**src/rtl/seq_det_pkg.sv**
```systemverilog
// Shared constants for the 1011 serial pattern detector.
// State codes, pattern and default counter width.
package seq_det_pkg;

  localparam int unsigned CNT_W_DEF = 8;

  localparam logic [3:0] PATTERN = 4'b1011;

  localparam logic [2:0] S_IDLE = 3'd0;
  localparam logic [2:0] S_1    = 3'd1;
  localparam logic [2:0] S_10   = 3'd2;
  localparam logic [2:0] S_101  = 3'd3;
  localparam logic [2:0] S_1011 = 3'd4;

endpackage

```
**src/rtl/seq_detector_1011_sat_counter.sv**
```systemverilog
// Saturating up-counter with synchronous reset and clear.
// Reset and clear both take priority over increment.
module sat_counter #(
  parameter int unsigned W = 8
) (
  input  logic         clk,
  input  logic         rst,
  input  logic         inc,
  input  logic         clr,
  output logic [W-1:0] cnt
);

  localparam logic [W-1:0] MAX = {W{1'b1}};

  logic [W-1:0] cnt_q;
  logic [W-1:0] cnt_d;

  // next count: clear first, then saturating increment
  always_comb begin
    cnt_d = cnt_q;
    if (clr) begin
      cnt_d = '0;
    end else if (inc && (cnt_q != MAX)) begin
      cnt_d = cnt_q + 1'b1;
    end
  end

  // count register
  always_ff @(posedge clk) begin
    if (rst) begin
      cnt_q <= '0;
    end else begin
      cnt_q <= cnt_d;
    end
  end

  assign cnt = cnt_q;

endmodule

```
**src/rtl/seq_detector_1011.sv**
```systemverilog
// Overlapping 1011 serial detector with match pulse.
// Saturating match counter kept in sat_counter.
module seq_detector_1011
  import seq_det_pkg::*;
#(
  parameter int unsigned CNT_W = CNT_W_DEF
) (
  input  logic             clk,
  input  logic             rst,
  input  logic             din,
  input  logic             en,
  input  logic             clr_cnt,
  output logic             match,
  output logic [CNT_W-1:0] match_cnt,
  output logic [2:0]       state_o
);

  logic [2:0] state_q;
  logic [2:0] state_d;
  logic       match_q;
  logic       match_d;

  // next state; held whenever en is low
  always_comb begin
    state_d = state_q;
    if (en) begin
      unique case (state_q)
        S_IDLE:
          state_d = (din == PATTERN[3]) ? S_1 : S_IDLE;
        S_1:
          state_d = (din == PATTERN[2]) ? S_10 : S_1;
        S_10:
          state_d = (din == PATTERN[1]) ? S_101 : S_IDLE;
        S_101:
          state_d = (din == PATTERN[0]) ? S_1011 : S_10;
        S_1011:
          state_d = din ? S_1 : S_10;
        default:
          state_d = S_IDLE;
      endcase
    end
  end

  // S_1011 cannot re-enter itself, so this is a single pulse
  always_comb begin
    match_d = en && (state_d == S_1011);
  end

  // state and match registers
  always_ff @(posedge clk) begin
    if (rst) begin
      state_q <= S_IDLE;
      match_q <= 1'b0;
    end else begin
      state_q <= state_d;
      match_q <= match_d;
    end
  end

  sat_counter #(
    .W (CNT_W)
  ) u_cnt (
    .clk (clk),
    .rst (rst),
    .inc (match_d),
    .clr (clr_cnt),
    .cnt (match_cnt)
  );

  assign match   = match_q;
  assign state_o = state_q;

endmodule
```
**config.mk**
```make
export PLATFORM = ihp-sg13g2
export DESIGN_NAME = seq_detector_1011
export DESIGN_NICKNAME = d
export VERILOG_FILES = /design/src/rtl/seq_det_pkg.sv /design/src/rtl/seq_detector_1011_sat_counter.sv /design/src/rtl/seq_detector_1011.sv
export SDC_FILE = /design/constraint.sdc
export NUM_CORES = 1
export LEC_CHECK = 0
export BUFFER_PORTS_ARGS = -buffer_cell sg13g2_buf_1
export CORE_AREA = 18 18 81 84
export DETAILED_ROUTE_END_ITERATION = 7
export DIE_AREA = 0 0 99 102
export GPL_ROUTABILITY_DRIVEN = 0
export GPL_TIMING_DRIVEN = 1
export MAX_ROUTING_LAYER = Metal4
export PLACE_DENSITY = 0.52
export SETUP_SLACK_MARGIN = 0.1
export SLEW_MARGIN = 15
export SYNTH_ARGS = -nofsm -noshare
export SYNTH_HDL_FRONTEND = slang
export SYNTH_SLANG_ARGS = --single-unit
```
**constraint.sdc**
```tcl
create_clock -name clk -period 1.1 [get_ports clk]
set_input_delay 0.055 -clock clk [delete_from_list [all_inputs] [get_ports clk]]
set_output_delay 0.055 -clock clk [all_outputs]
set_load 0.01 [all_outputs]
```
==> results by group, run 1 <==
Run status
  – Outcome: complete, no violations

Timing
  – Minimum clock period: 0.945 ns
  – Max Freq: roughly 1100 MHz
  – Least-Margin Pin Slew: around 0.16 ns
  – Max-slew violations: 0
  – Final number of setup-violating endpoints: 0
  – Slew headroom: 0.935
  – Pins over their fanout limit: 0
  – Final Hold Violating Endpoints: 0
  – Hold slack: about 0.076 ns
  – Period utilisation layout: 0.859
  – Final TNS setup: 0 ns
  – Unrepaired setup endpoints after global routing: true
  – Skew final: roughly 0.0038 ns

Logic synthesis
  – Avg Inst Size Synth: between 15 and 20 um^2
  – Synth warn: 1
  – Synth Flop Type: dfrbpq_1
  – Largest cells by area after synthesis: dfrbpq_1 51%, nor2_1 5.6%, a21oi_1 5.5%
  – Mapped Cells: 72
  – Synth Register Bits: 12
  – Synth cell count leaders: 12 x dfrbpq_1, 9 x nor2_1, 7 x a21oi_1
  – Register area share after synthesis: 0.508
  – Most frequent cell after synthesis: dfrbpq_1
  – Area fraction of the dominant cell type after synthesis: 0.508
  – Post-synthesis cell type count: 23
  – Synthesized area: 0.00116 mm^2
  – Yosys top cell by area: dfrbpq_1

Finish
  – Area Growth Syn to Fin: 26.2%
  – Multi-input gate area: approximately 540 um^2
  – Share of layout cells above drive strength 1: 0.0909
  – Final Util: 0.364
  – Register area: 591 um^2
  – Nets: about 120
  – Fill cell count: ~280
  – # diodes: 0

Route
  – Post-Route WL: roughly 2.1 mm
  – Drt first pass iters: 3
  – Vias: 583
  – Vias per std cell: approximately 5.3
  – DRC: 0
  – DRT iter0 DRCs: approximately 50
  – Routed wire per std cell: roughly 19 um
  – Antenna-violating nets left: 0

Critical path
  – Critical Path RT: between 1 and 1.5 ns
  – Crit Path Class: register to register
  – WP depth: 5
  – Type of origin of the critical path: register
  – Top cell family by delay on the critical path: simple AND/OR/NAND/NOR gates
  – Crit path buf inv count: 1
  – Cells along the critical path: nand3b_1 -> buf_2 -> nor3_2 -> and4_1 -> nor3_1
  – Slowest stage cell, crit path: dfrbpq_2
  – CP Max Fanout: 6
  – Crit path largest cell delay: between 0.2 and 0.25 ns
  – Worst R2R Path Depth: 5
  – Arr. time, crit path: 1.00 ns
  – Nature of the critical path endpoint: register

Clock tree
  – Clk slew on worst S/H paths: ~0.07 ns
  – H-tree depth: 1
  – CTS root buffer: buf_2
  – Number of hold buffers added after cts: 0
  – Longest Clk Path Bufs: 2
  – TritonCTS clock tree: built
  – Worst-Skew Late Latency: around 0.17 ns
  – Number of clock sinks: 12
  – Number of CTS-inserted buffers: 3

Die
  – Initial Utilization: 0.289
  – N_taps: 0
  – Row count: 17
  – Total die area: approximately 0.01 mm^2
  – Die H: 102 um
  – Core area: 0.00401 mm^2
  – # IOs: 17
  – Die width: slightly below 100 um

GRT
  – Total GRT Usage: 0.0435
  – Antenna violations before repair: 0
  – Pin count of the biggest net entering global routing: 9
  – Gr ovfl total: 0
  – Vias in the first global route: 600
  – Global-route wire length before repair: ~3.5 mm

Flow run
  – Max cap viols: 0

Place
  – Port bufs: 16
  – HPWL after DPL: 1.66 mm

Hold path
  – Min-Delay Path Depth: 2
  – Tightest Hold Check Type: primary input to register

Pwr
  – Leakage: approximately 160 nW
  – VDD IR max: around 1900 uV
  – Pwr Density: roughly 520 mW/mm^2
[metrics by stage]
| step | setup slack [ns] | power, mW | cells | instance area [um^2] |
|---|---|---|---|---|
| global route | 0.0762 | 0.788 | 110 | 1460 |
| global placement | 0.107 | 0.628 | 103 | 1380 |
| floorplan | 0.144 | 0.617 | 83 | 1240 |
| CTS | 0.111 | 0.765 | 107 | 1430 |
| finish | 0.155 | 0.761 | 110 | 1460 |
| detailed placement | 0.0651 | 0.629 | 103 | 1380 |
[report_power, final]
part,switching (mW),total [mW],internal (mW)
clock,0.0880,0.143,0.0547
combinational,0.0190,0.0288,0.00976
sequential,0.00123,0.589,0.588
[sequential cells by signal (all words and copies together), names as in the netlist]
register / count
state_o: 3
match: 1
u_cnt.cnt: 8
[final timing paths]
check,start,end,slack (ns)
max reg2reg,state_o[1],u_cnt.cnt[3],0.16
max,state_o[1],u_cnt.cnt[3],0.16
min,rst,state_o[0],0.08
min reg2reg,u_cnt.cnt[5],u_cnt.cnt[5],0.34
[worst reg2reg max path, delay by kind of cell, from the launching register on]
family / cells / stage delay [ns]
buffers and inverters: 1 / 0.12
flip-flops: 1 / 0.23
AND/OR/NAND/NOR: 4 / 0.49
[logic make-up after synthesis]
| kind of cell | count (synthesis) | synth area share |
|---|---|---|
| flip-flops | 12 | 0.508 |
| other | 1 | 0.00627 |
| AO/OA/AOI/OAI | 15 | 0.127 |
| buffers and inverters | 3 | 0.0157 |
| AND/OR/NAND/NOR | 41 | 0.343 |
[per-layer routing]
| metal | routed length, um | global-route usage | vias up |
|---|---|---|---|
| Metal5 | 0 | - | - |
| Metal4 | 45 | 0 | 0 |
| Metal3 | 886 | 0.0479 | 7 |
| Metal2 | 1120 | 0.0813 | 247 |
| Metal1 | - | - | 329 |
[layout make-up]
type                    instances  area share
flip-flops and latches         12       0.405
tie cells                      12      0.0596
multi-input cells              56       0.373
inverters                       2     0.00745
repair buffers                 25       0.137
clock buffers                   3      0.0186
[cells in the final DEF (no fill, tap or decap), types with 2 or more instances in the layout]
cell type / n
a21oi_1: 7
and2_1: 3
and3_1: 2
and4_1: 3
buf_1: 23
buf_2: 4
dfrbpq_1: 10
dfrbpq_2: 2
inv_1: 2
nand2_1: 4
nand2b_1: 5
nand3_1: 2
nand4_1: 3
nor2_1: 9
nor3_1: 4
nor3_2: 2
o21ai_1: 5
tiehi: 12
[timing repair]
| item | 4_1_cts | 5_1_grt |
|---|---|---|
| pin swaps | 1 | 4 |
| gates resized for setup | 0 | 2 |
| endpoints found under the setup margin | 3 | 8 |
| setup buffers | 1 | 3 |
Power figures use the tool's default switching activity.
==> run 2: changes to the inputs <==
- PLACE_DENSITY: 0.52 -> 0.54
- clock period: 1.1 -> 0.85 ns (I/O delays scaled with it)
==> run 2 against run 1 <==
  * The flow now finishes with violations (negative setup slack)
  * Combinational power grew 56%
  * Non-clock buffer count grew 14
  * Via count grew 9.6%
  * Die area is the same
  * Fmax shrank 2.8%
  * Critical path type unchanged
  * Count of clock-buffer cells in the layout grew 1
  * Highest routed layer unchanged
  * Hold slack lost 0.0087 ns
  * Register-to-register slack lost 0.28 ns
==> results by group, run 2 (synthesis gave the netlist of run 1 again) <==
Finish
  – Nets: 131 (+12%)
  – Final Util: 0.409 (+0.0443)
  – Most common cell after layout, fill and taps aside: buf_1
  – Commonest cells after routing, fill and taps aside: 32 x buf_1, 12 x tiehi, 9 x buf_2, 7 x dfrbpq_2
  – Fill cell count: 269 (-2.5%)
  – Max FFs per register: 8 (unchanged)
  – Area Growth Syn to Fin: 41.5%
  – # diodes: 0 (unchanged)
  – Share of layout cells above drive strength 1: 0.240 (+0.149)

GRT
  – Vias in the first global route: 619 (+3.2%)
  – Total GRT Usage: 0.0488 (+0.00533)
  – Global-route wire length before repair: 3.86 mm (+11%)
  – Gr ovfl total: 0 (unchanged)
  – Antenna violations before repair: 0 (unchanged)
  – Pin count of the biggest net entering global routing: 8 (-1)

Place
  – Post-Place Worst Slack: -0.116 ns (-0.181 ns)
  – HPWL after DPL: 1.90 mm (+14%)
  – Port bufs: 16 (unchanged)

Die
  – N_taps: 0 (unchanged)
  – # IOs: 17 (unchanged)
  – Core area: 0.00401 mm^2 (unchanged)
  – Initial Utilization: 0.289 (unchanged)
  – Die width: 99 um (unchanged)
  – Row count: 17 (unchanged)
  – Total die area: 0.0101 mm^2 (unchanged)
  – Die H: 102 um (unchanged)

Critical path
  – Worst flop-to-flop path endpoint: u_cnt.cnt[6]
  – Type of origin of the critical path: register
  – Nature of the critical path endpoint: register
  – RR Startpoint: state_o[2]
  – CP endpoint: u_cnt.cnt[6]
  – CP Max Fanout: 7 (+1)
  – Worst R2R Path Depth: 6 (+1)
  – R2R setup slack: -0.12 ns (-0.28 ns)
  – Start point of the critical path: state_o[2]
  – Critical Path RT: 0.91 ns (-0.24 ns)
  – Crit Path Class: register to register
  – Arr. time, crit path: 1.03 ns (+0.03 ns)

Hold path
  – Min-Delay Path Depth: 2 (unchanged)
  – Tightest Hold Check Type: primary input to register

Route
  – Routed wire per std cell: 19.7 um (+5.3%)
  – Vias per std cell: 5.11 (-3.5%)
  – Vias: 639 (+9.6%)
  – DRC: 0 (unchanged)
  – DRT iter0 DRCs: 26 (-49%)
  – Drt first pass iters: 3 (unchanged)
  – Post-Route WL: 2.46 mm (+20%)
  – Antenna-violating nets left: 0 (unchanged)

Clock tree
  – TritonCTS clock tree: built
  – Number of clock sinks: 12 (unchanged)
  – Longest Clk Path Bufs: 2 (unchanged)
  – CTS root buffer: buf_2
  – Worst-Skew Late Latency: 0.17 ns (about the same)
  – H-tree depth: 1 (unchanged)
  – Clk slew on worst S/H paths: 0.07 ns (about the same)
  – Number of CTS-inserted buffers: 3 (unchanged)

Run status
  – Outcome: complete, but fails checks
  – Violated checks: negative setup slack

Timing
  – Unrepaired setup endpoints after global routing: true
  – Final number of setup-violating endpoints: 8 (+8)
  – Least-Margin Pin Slew: 0.194 ns (+0.0306 ns)
  – Minimum clock period: 0.973 ns (+0.0275 ns)
  – Slew headroom: 0.923 (-0.0122)
  – Max Freq: 1030 MHz (-2.8%)
  – Max-slew violations: 0 (unchanged)
  – Skew final: 0.00519 ns (+0.00141 ns)
  – Period utilisation layout: 1.14 (+0.285)
  – Final WS setup: -0.123 ns (-0.278 ns)
  – Pins over their fanout limit: 0 (unchanged)
  – Final Hold Violating Endpoints: 0 (unchanged)

Pwr
  – VDD IR max: 3480 uV (+87%)
  – Pwr Total: 1.01 mW (+33%)
  – Leakage: 151 nW (-5.3%)
  – Pwr Density: 616 mW/mm^2 (+18%)

Flow run
  – Max cap viols: 0 (unchanged)
-- run 2: changes by cell type in the layout (fill, tap and decap cells not counted) --
cell / delta
buf_1: +9
buf_2: +5
dfrbpq_1: -5
dfrbpq_2: +5
nor2_1: -4
nor2_2: +4
a21oi_1: -2
a21oi_2: +2
nor3_1: -2
nor3_2: +2
buf_4: +1
nand2_1: -1
nand2_2: +1
-- run 2: routing by layer --
metal | wire length [um] | global-route usage | vias to the layer above
Metal1 | - | - | 358
Metal2 | 1310 | 0.0865 | 277
Metal3 | 1140 | 0.0576 | 4
Metal4 | 6 | 0 | 0
Metal5 | 0 | - | -
-- run 2: area by class of cell --
cell class / instances / area, um^2 / area share
multi-input combinational: 56 / 588 / 0.359
timing repair buffer: 39 / 318 / 0.194
clock buffer: 4 / 34.5 / 0.0210
inverter: 2 / 10.9 / 0.00664
sequential: 12 / 601 / 0.367
tie: 12 / 87.1 / 0.0532
-- run 2: where the power goes --
part           internal, mW  switching (mW)  total, mW
registers             0.762         0.00151      0.764
logic                0.0171          0.0279     0.0450
clock network        0.0838           0.116      0.200
-- run 2: critical path, cell delays in order, from the launching register on --
cell and delay [ns]:
dfrbpq_2 0.20, nand3b_1 0.13, buf_2 0.11, nor3_2 0.11, buf_8 0.12, and4_1 0.16
nor3_2 0.03
-- run 2: repair_timing --
action / in CTS / in global routing
hold buffers: 0 / 0
resized for setup: 8 / 7
endpoints found under the setup margin: 12 / 12
pin swaps: 8 / 3
setup buffers: 3 / 2
-- run 2: worst min-delay path by stage --
stage          from         end  slack [ns]
4_1_cts         rst  state_o[0]        0.06
5_1_grt         rst  state_o[0]        0.07
2_1_floorplan   rst  state_o[2]         0.1
6_report        rst  state_o[0]        0.07
3_3_place_gp    rst       match        0.26
3_5_place_dp    rst       match        0.25
-- run 2: through the flow --
stage / hold WS (ns) / instances / setup TNS (ns) / cell area [um^2]
global placement: 0.259 / 116 / -0.372 / 1500
CTS: 0.0597 / 123 / -0.269 / 1590
global route: 0.0679 / 125 / -1.11 / 1640
floorplan: 0.0952 / 83 / -0.107 / 1260
detailed placement: 0.249 / 116 / -0.483 / 1500
finish: 0.0673 / 125 / -0.543 / 1640
==> run 3: changes to the inputs <==
- SETUP_SLACK_MARGIN: 0.1 -> 0.4
==> run 3 against run 2 <==
  * The flow still finishes with violations (negative setup slack)
  * Worst setup slack improved by 0.033 ns
  * Cell count increased by 2.4%
  * Global-route usage decreased by 0.10 points
  * Die area unchanged
  * Critical path type unchanged
  * Clock power about the same
==> results by group, run 3 (synthesis gave the netlist of run 1 again) <==
Run status
  – Outcome: complete, but fails checks
  – Violated checks: negative setup slack

Timing
  – Minimum clock period: 0.940 ns (-0.0326 ns)
  – Final WS setup: -0.0899 ns (+0.0326 ns)
  – Slew headroom: 0.931 (+0.00803)
  – Least-Margin Pin Slew: 0.174 ns (-0.0201 ns)
  – Period utilisation layout: 1.11 (-0.0383)
  – Max Freq: 1060 MHz (+3.5%)
  – Final number of setup-violating endpoints: 7 (-1)
  – Final TNS setup: -0.308 ns (+0.236 ns)
  – Max-slew violations: 0 (unchanged)
  – Skew final: 0.000723 ns (-0.00447 ns)
  – Final Hold Violating Endpoints: 0 (unchanged)
  – Pins over their fanout limit: 0 (unchanged)
  – Unrepaired setup endpoints after global routing: true

Hold path
  – Hold endpoint: match
  – Tightest Hold Check Type: primary input to register
  – Min-Delay Path Depth: 2 (unchanged)
  – Hold_sp: rst

Route
  – DRC: 0 (unchanged)
  – Drt first pass iters: 3 (unchanged)
  – DRT iter0 DRCs: 17 (-35%)
  – Vias: 642 (+0.47%)
  – Antenna-violating nets left: 0 (unchanged)
  – Post-Route WL: 2.47 mm (+0.37%)
  – Routed wire per std cell: 19.3 um (-2.0%)
  – Vias per std cell: 5.02 (-1.9%)

Critical path
  – Crit path buf inv count: 1 (-1)
  – Crit Path Class: register to register
  – Slowest stage cell, crit path: dfrbpq_2
  – Crit path largest cell delay: 0.20 ns (about the same)
  – Arr. time, crit path: 0.99 ns (-0.04 ns)
  – CP Max Fanout: 7 (unchanged)
  – RR Startpoint: u_cnt.cnt[2]
  – Top cell family by delay on the critical path: simple AND/OR/NAND/NOR gates
  – R2R setup slack: -0.09 ns (+0.03 ns)
  – Nature of the critical path endpoint: register
  – Type of origin of the critical path: register
  – Worst R2R Path Depth: 5 (-1)
  – Cells along the critical path: nand4_1 -> nor3_2 -> buf_8 -> and4_1 -> nor3_2
  – CP dominant cell by count: nor3_2
  – Critical Path RT: 0.90 ns (about the same)
  – Worst flop-to-flop path endpoint: u_cnt.cnt[5]

Clock tree
  – Worst-Skew Late Latency: 0.16 ns (about the same)
  – Number of hold buffers added after cts: 0 (unchanged)
  – TritonCTS clock tree: built
  – H-tree depth: 1 (unchanged)
  – Number of CTS-inserted buffers: 3 (unchanged)
  – Clk slew on worst S/H paths: 0.07 ns (about the same)
  – Number of clock sinks: 12 (unchanged)
  – Longest Clk Path Bufs: 2 (unchanged)
  – CTS root buffer: buf_2

GRT
  – Total GRT Usage: 0.0478 (-0.00101)
  – Antenna violations before repair: 0 (unchanged)
  – Pin count of the biggest net entering global routing: 8 (unchanged)
  – Vias in the first global route: 626 (+1.1%)
  – Global-route wire length before repair: 3.85 mm (-0.18%)
  – Gr ovfl total: 0 (unchanged)

Die
  – Die width: 99 um (unchanged)
  – Initial Utilization: 0.289 (unchanged)
  – N_taps: 0 (unchanged)
  – Row count: 17 (unchanged)
  – Core area: 0.00401 mm^2 (unchanged)
  – # IOs: 17 (unchanged)
  – Die H: 102 um (unchanged)
  – Total die area: 0.0101 mm^2 (unchanged)

Pwr
  – P_sw: 146 uW (+0.30%)
  – Switch share: 0.143 (-0.00112)
  – Share of power burned in registers: 0.750 (-0.007)
  – Internal Power: 874 uW (+1.2%)
  – Leakage: 145 nW (-4.3%)
  – VDD IR max: 3030 uV (-13%)
  – Logic pwr share: 0.055 (+0.010)
  – Clock power frac: 0.195 (-0.003)
  – Pwr Density: 537 mW/mm^2 (-13%)
  – Pwr Total: 1.02 mW (+1.1%)

Place
  – Port bufs: 16 (unchanged)
  – HPWL after DPL: 1.85 mm (-2.4%)
  – Cells after DPL: 115 (-0.86%)

Finish
  – Fin cells: 128 (+2.4%)
  – Share of layout cells above drive strength 1: 0.406 (+0.166)
  – Commonest cells after routing, fill and taps aside: 15 x buf_2, 15 x buf_8, 14 x buf_1, 12 x tiehi, 11 x dfrbpq_2
  – Max FFs per register: 8 (unchanged)
  – Nets: 134 (+2.3%)
  – # diodes: 0 (unchanged)
  – Area Growth Syn to Fin: 64.1%

Flow run
  – Max cap viols: 0 (unchanged)
run 3: cell types whose count changed in the layout (fill, tap and decap cells not counted):
cell / delta
buf_1: -18
buf_8: +14
buf_2: +6
dfrbpq_1: -4
dfrbpq_2: +4
a21oi_1: +2
a21oi_2: -2
buf_4: +1
nor2_1: +1
nor2_2: -1
run 3: metal layers:
layer / GRT usage / share of wire / wire (um)
Metal2: 0.0865 / 0.55 / 1350
Metal3: 0.0550 / 0.45 / 1110
Metal4: 0 / 0.0036 / 9
Metal5: - / 0 / 0
run 3: layout make-up:
type,instances,area (um^2)
Multi-Input combinational cell,56,573
Timing Repair Buffer,42,586
Tie cell,12,87.1
Clock buffer,4,34.5
Fill cell,247,2110
Sequential cell,12,608
Inverter,2,10.9
run 3: worst max path at each step:
| stage | startpoint | endpoint | slack, ns | depth (start not counted) |
|---|---|---|---|---|
| 2_1_floorplan | state_o[2] | u_cnt.cnt[5] | -0.05 | 4 |
| 3_5_place_dp | u_cnt.cnt[3] | u_cnt.cnt[5] | -0.11 | 4 |
| 5_1_grt | state_o[2] | u_cnt.cnt[5] | -0.14 | 6 |
| 4_1_cts | state_o[2] | u_cnt.cnt[6] | -0.06 | 6 |
| 6_report | u_cnt.cnt[2] | u_cnt.cnt[5] | -0.09 | 5 |
| 3_3_place_gp | u_cnt.cnt[3] | u_cnt.cnt[5] | -0.11 | 4 |
run 3: worst reg2reg max path, stage by stage, from the launching register on:
cell	delay (ns)
dfrbpq_2	0.20
nand4_1	0.19
nor3_2	0.15
buf_8	0.11
and4_1	0.14
nor3_2	0.04
run 3: power groups by stage:
stage	combinational, mW	sequential, mW	clock (mW)
6_report	0.0564	0.765	0.199
4_1_cts	0.0497	0.763	0.209
3_5_place_dp	0.0409	0.779	0
5_1_grt	0.0624	0.762	0.231
3_3_place_gp	0.0408	0.779	0
2_1_floorplan	0.0204	0.782	0
run 3: per-stage QoR:
step / hold WS, ns / utilization / worst slack (ns) / area, um^2
after floorplan: 0.0952 / - / -0.0506 / 1260
after global placement: 0.259 / 0.371 / -0.107 / 1490
after detailed placement: 0.259 / 0.371 / -0.108 / 1490
after CTS: 0.0703 / 0.432 / -0.0616 / 1730
after global routing: 0.0862 / 0.474 / -0.136 / 1900
final: 0.0792 / 0.474 / -0.0899 / 1900
run 3: timing repair:
action,CTS,global route
setup endpoints to repair,24,24
setup buffers,4,5
pin swaps,7,5
resized for setup,31,21
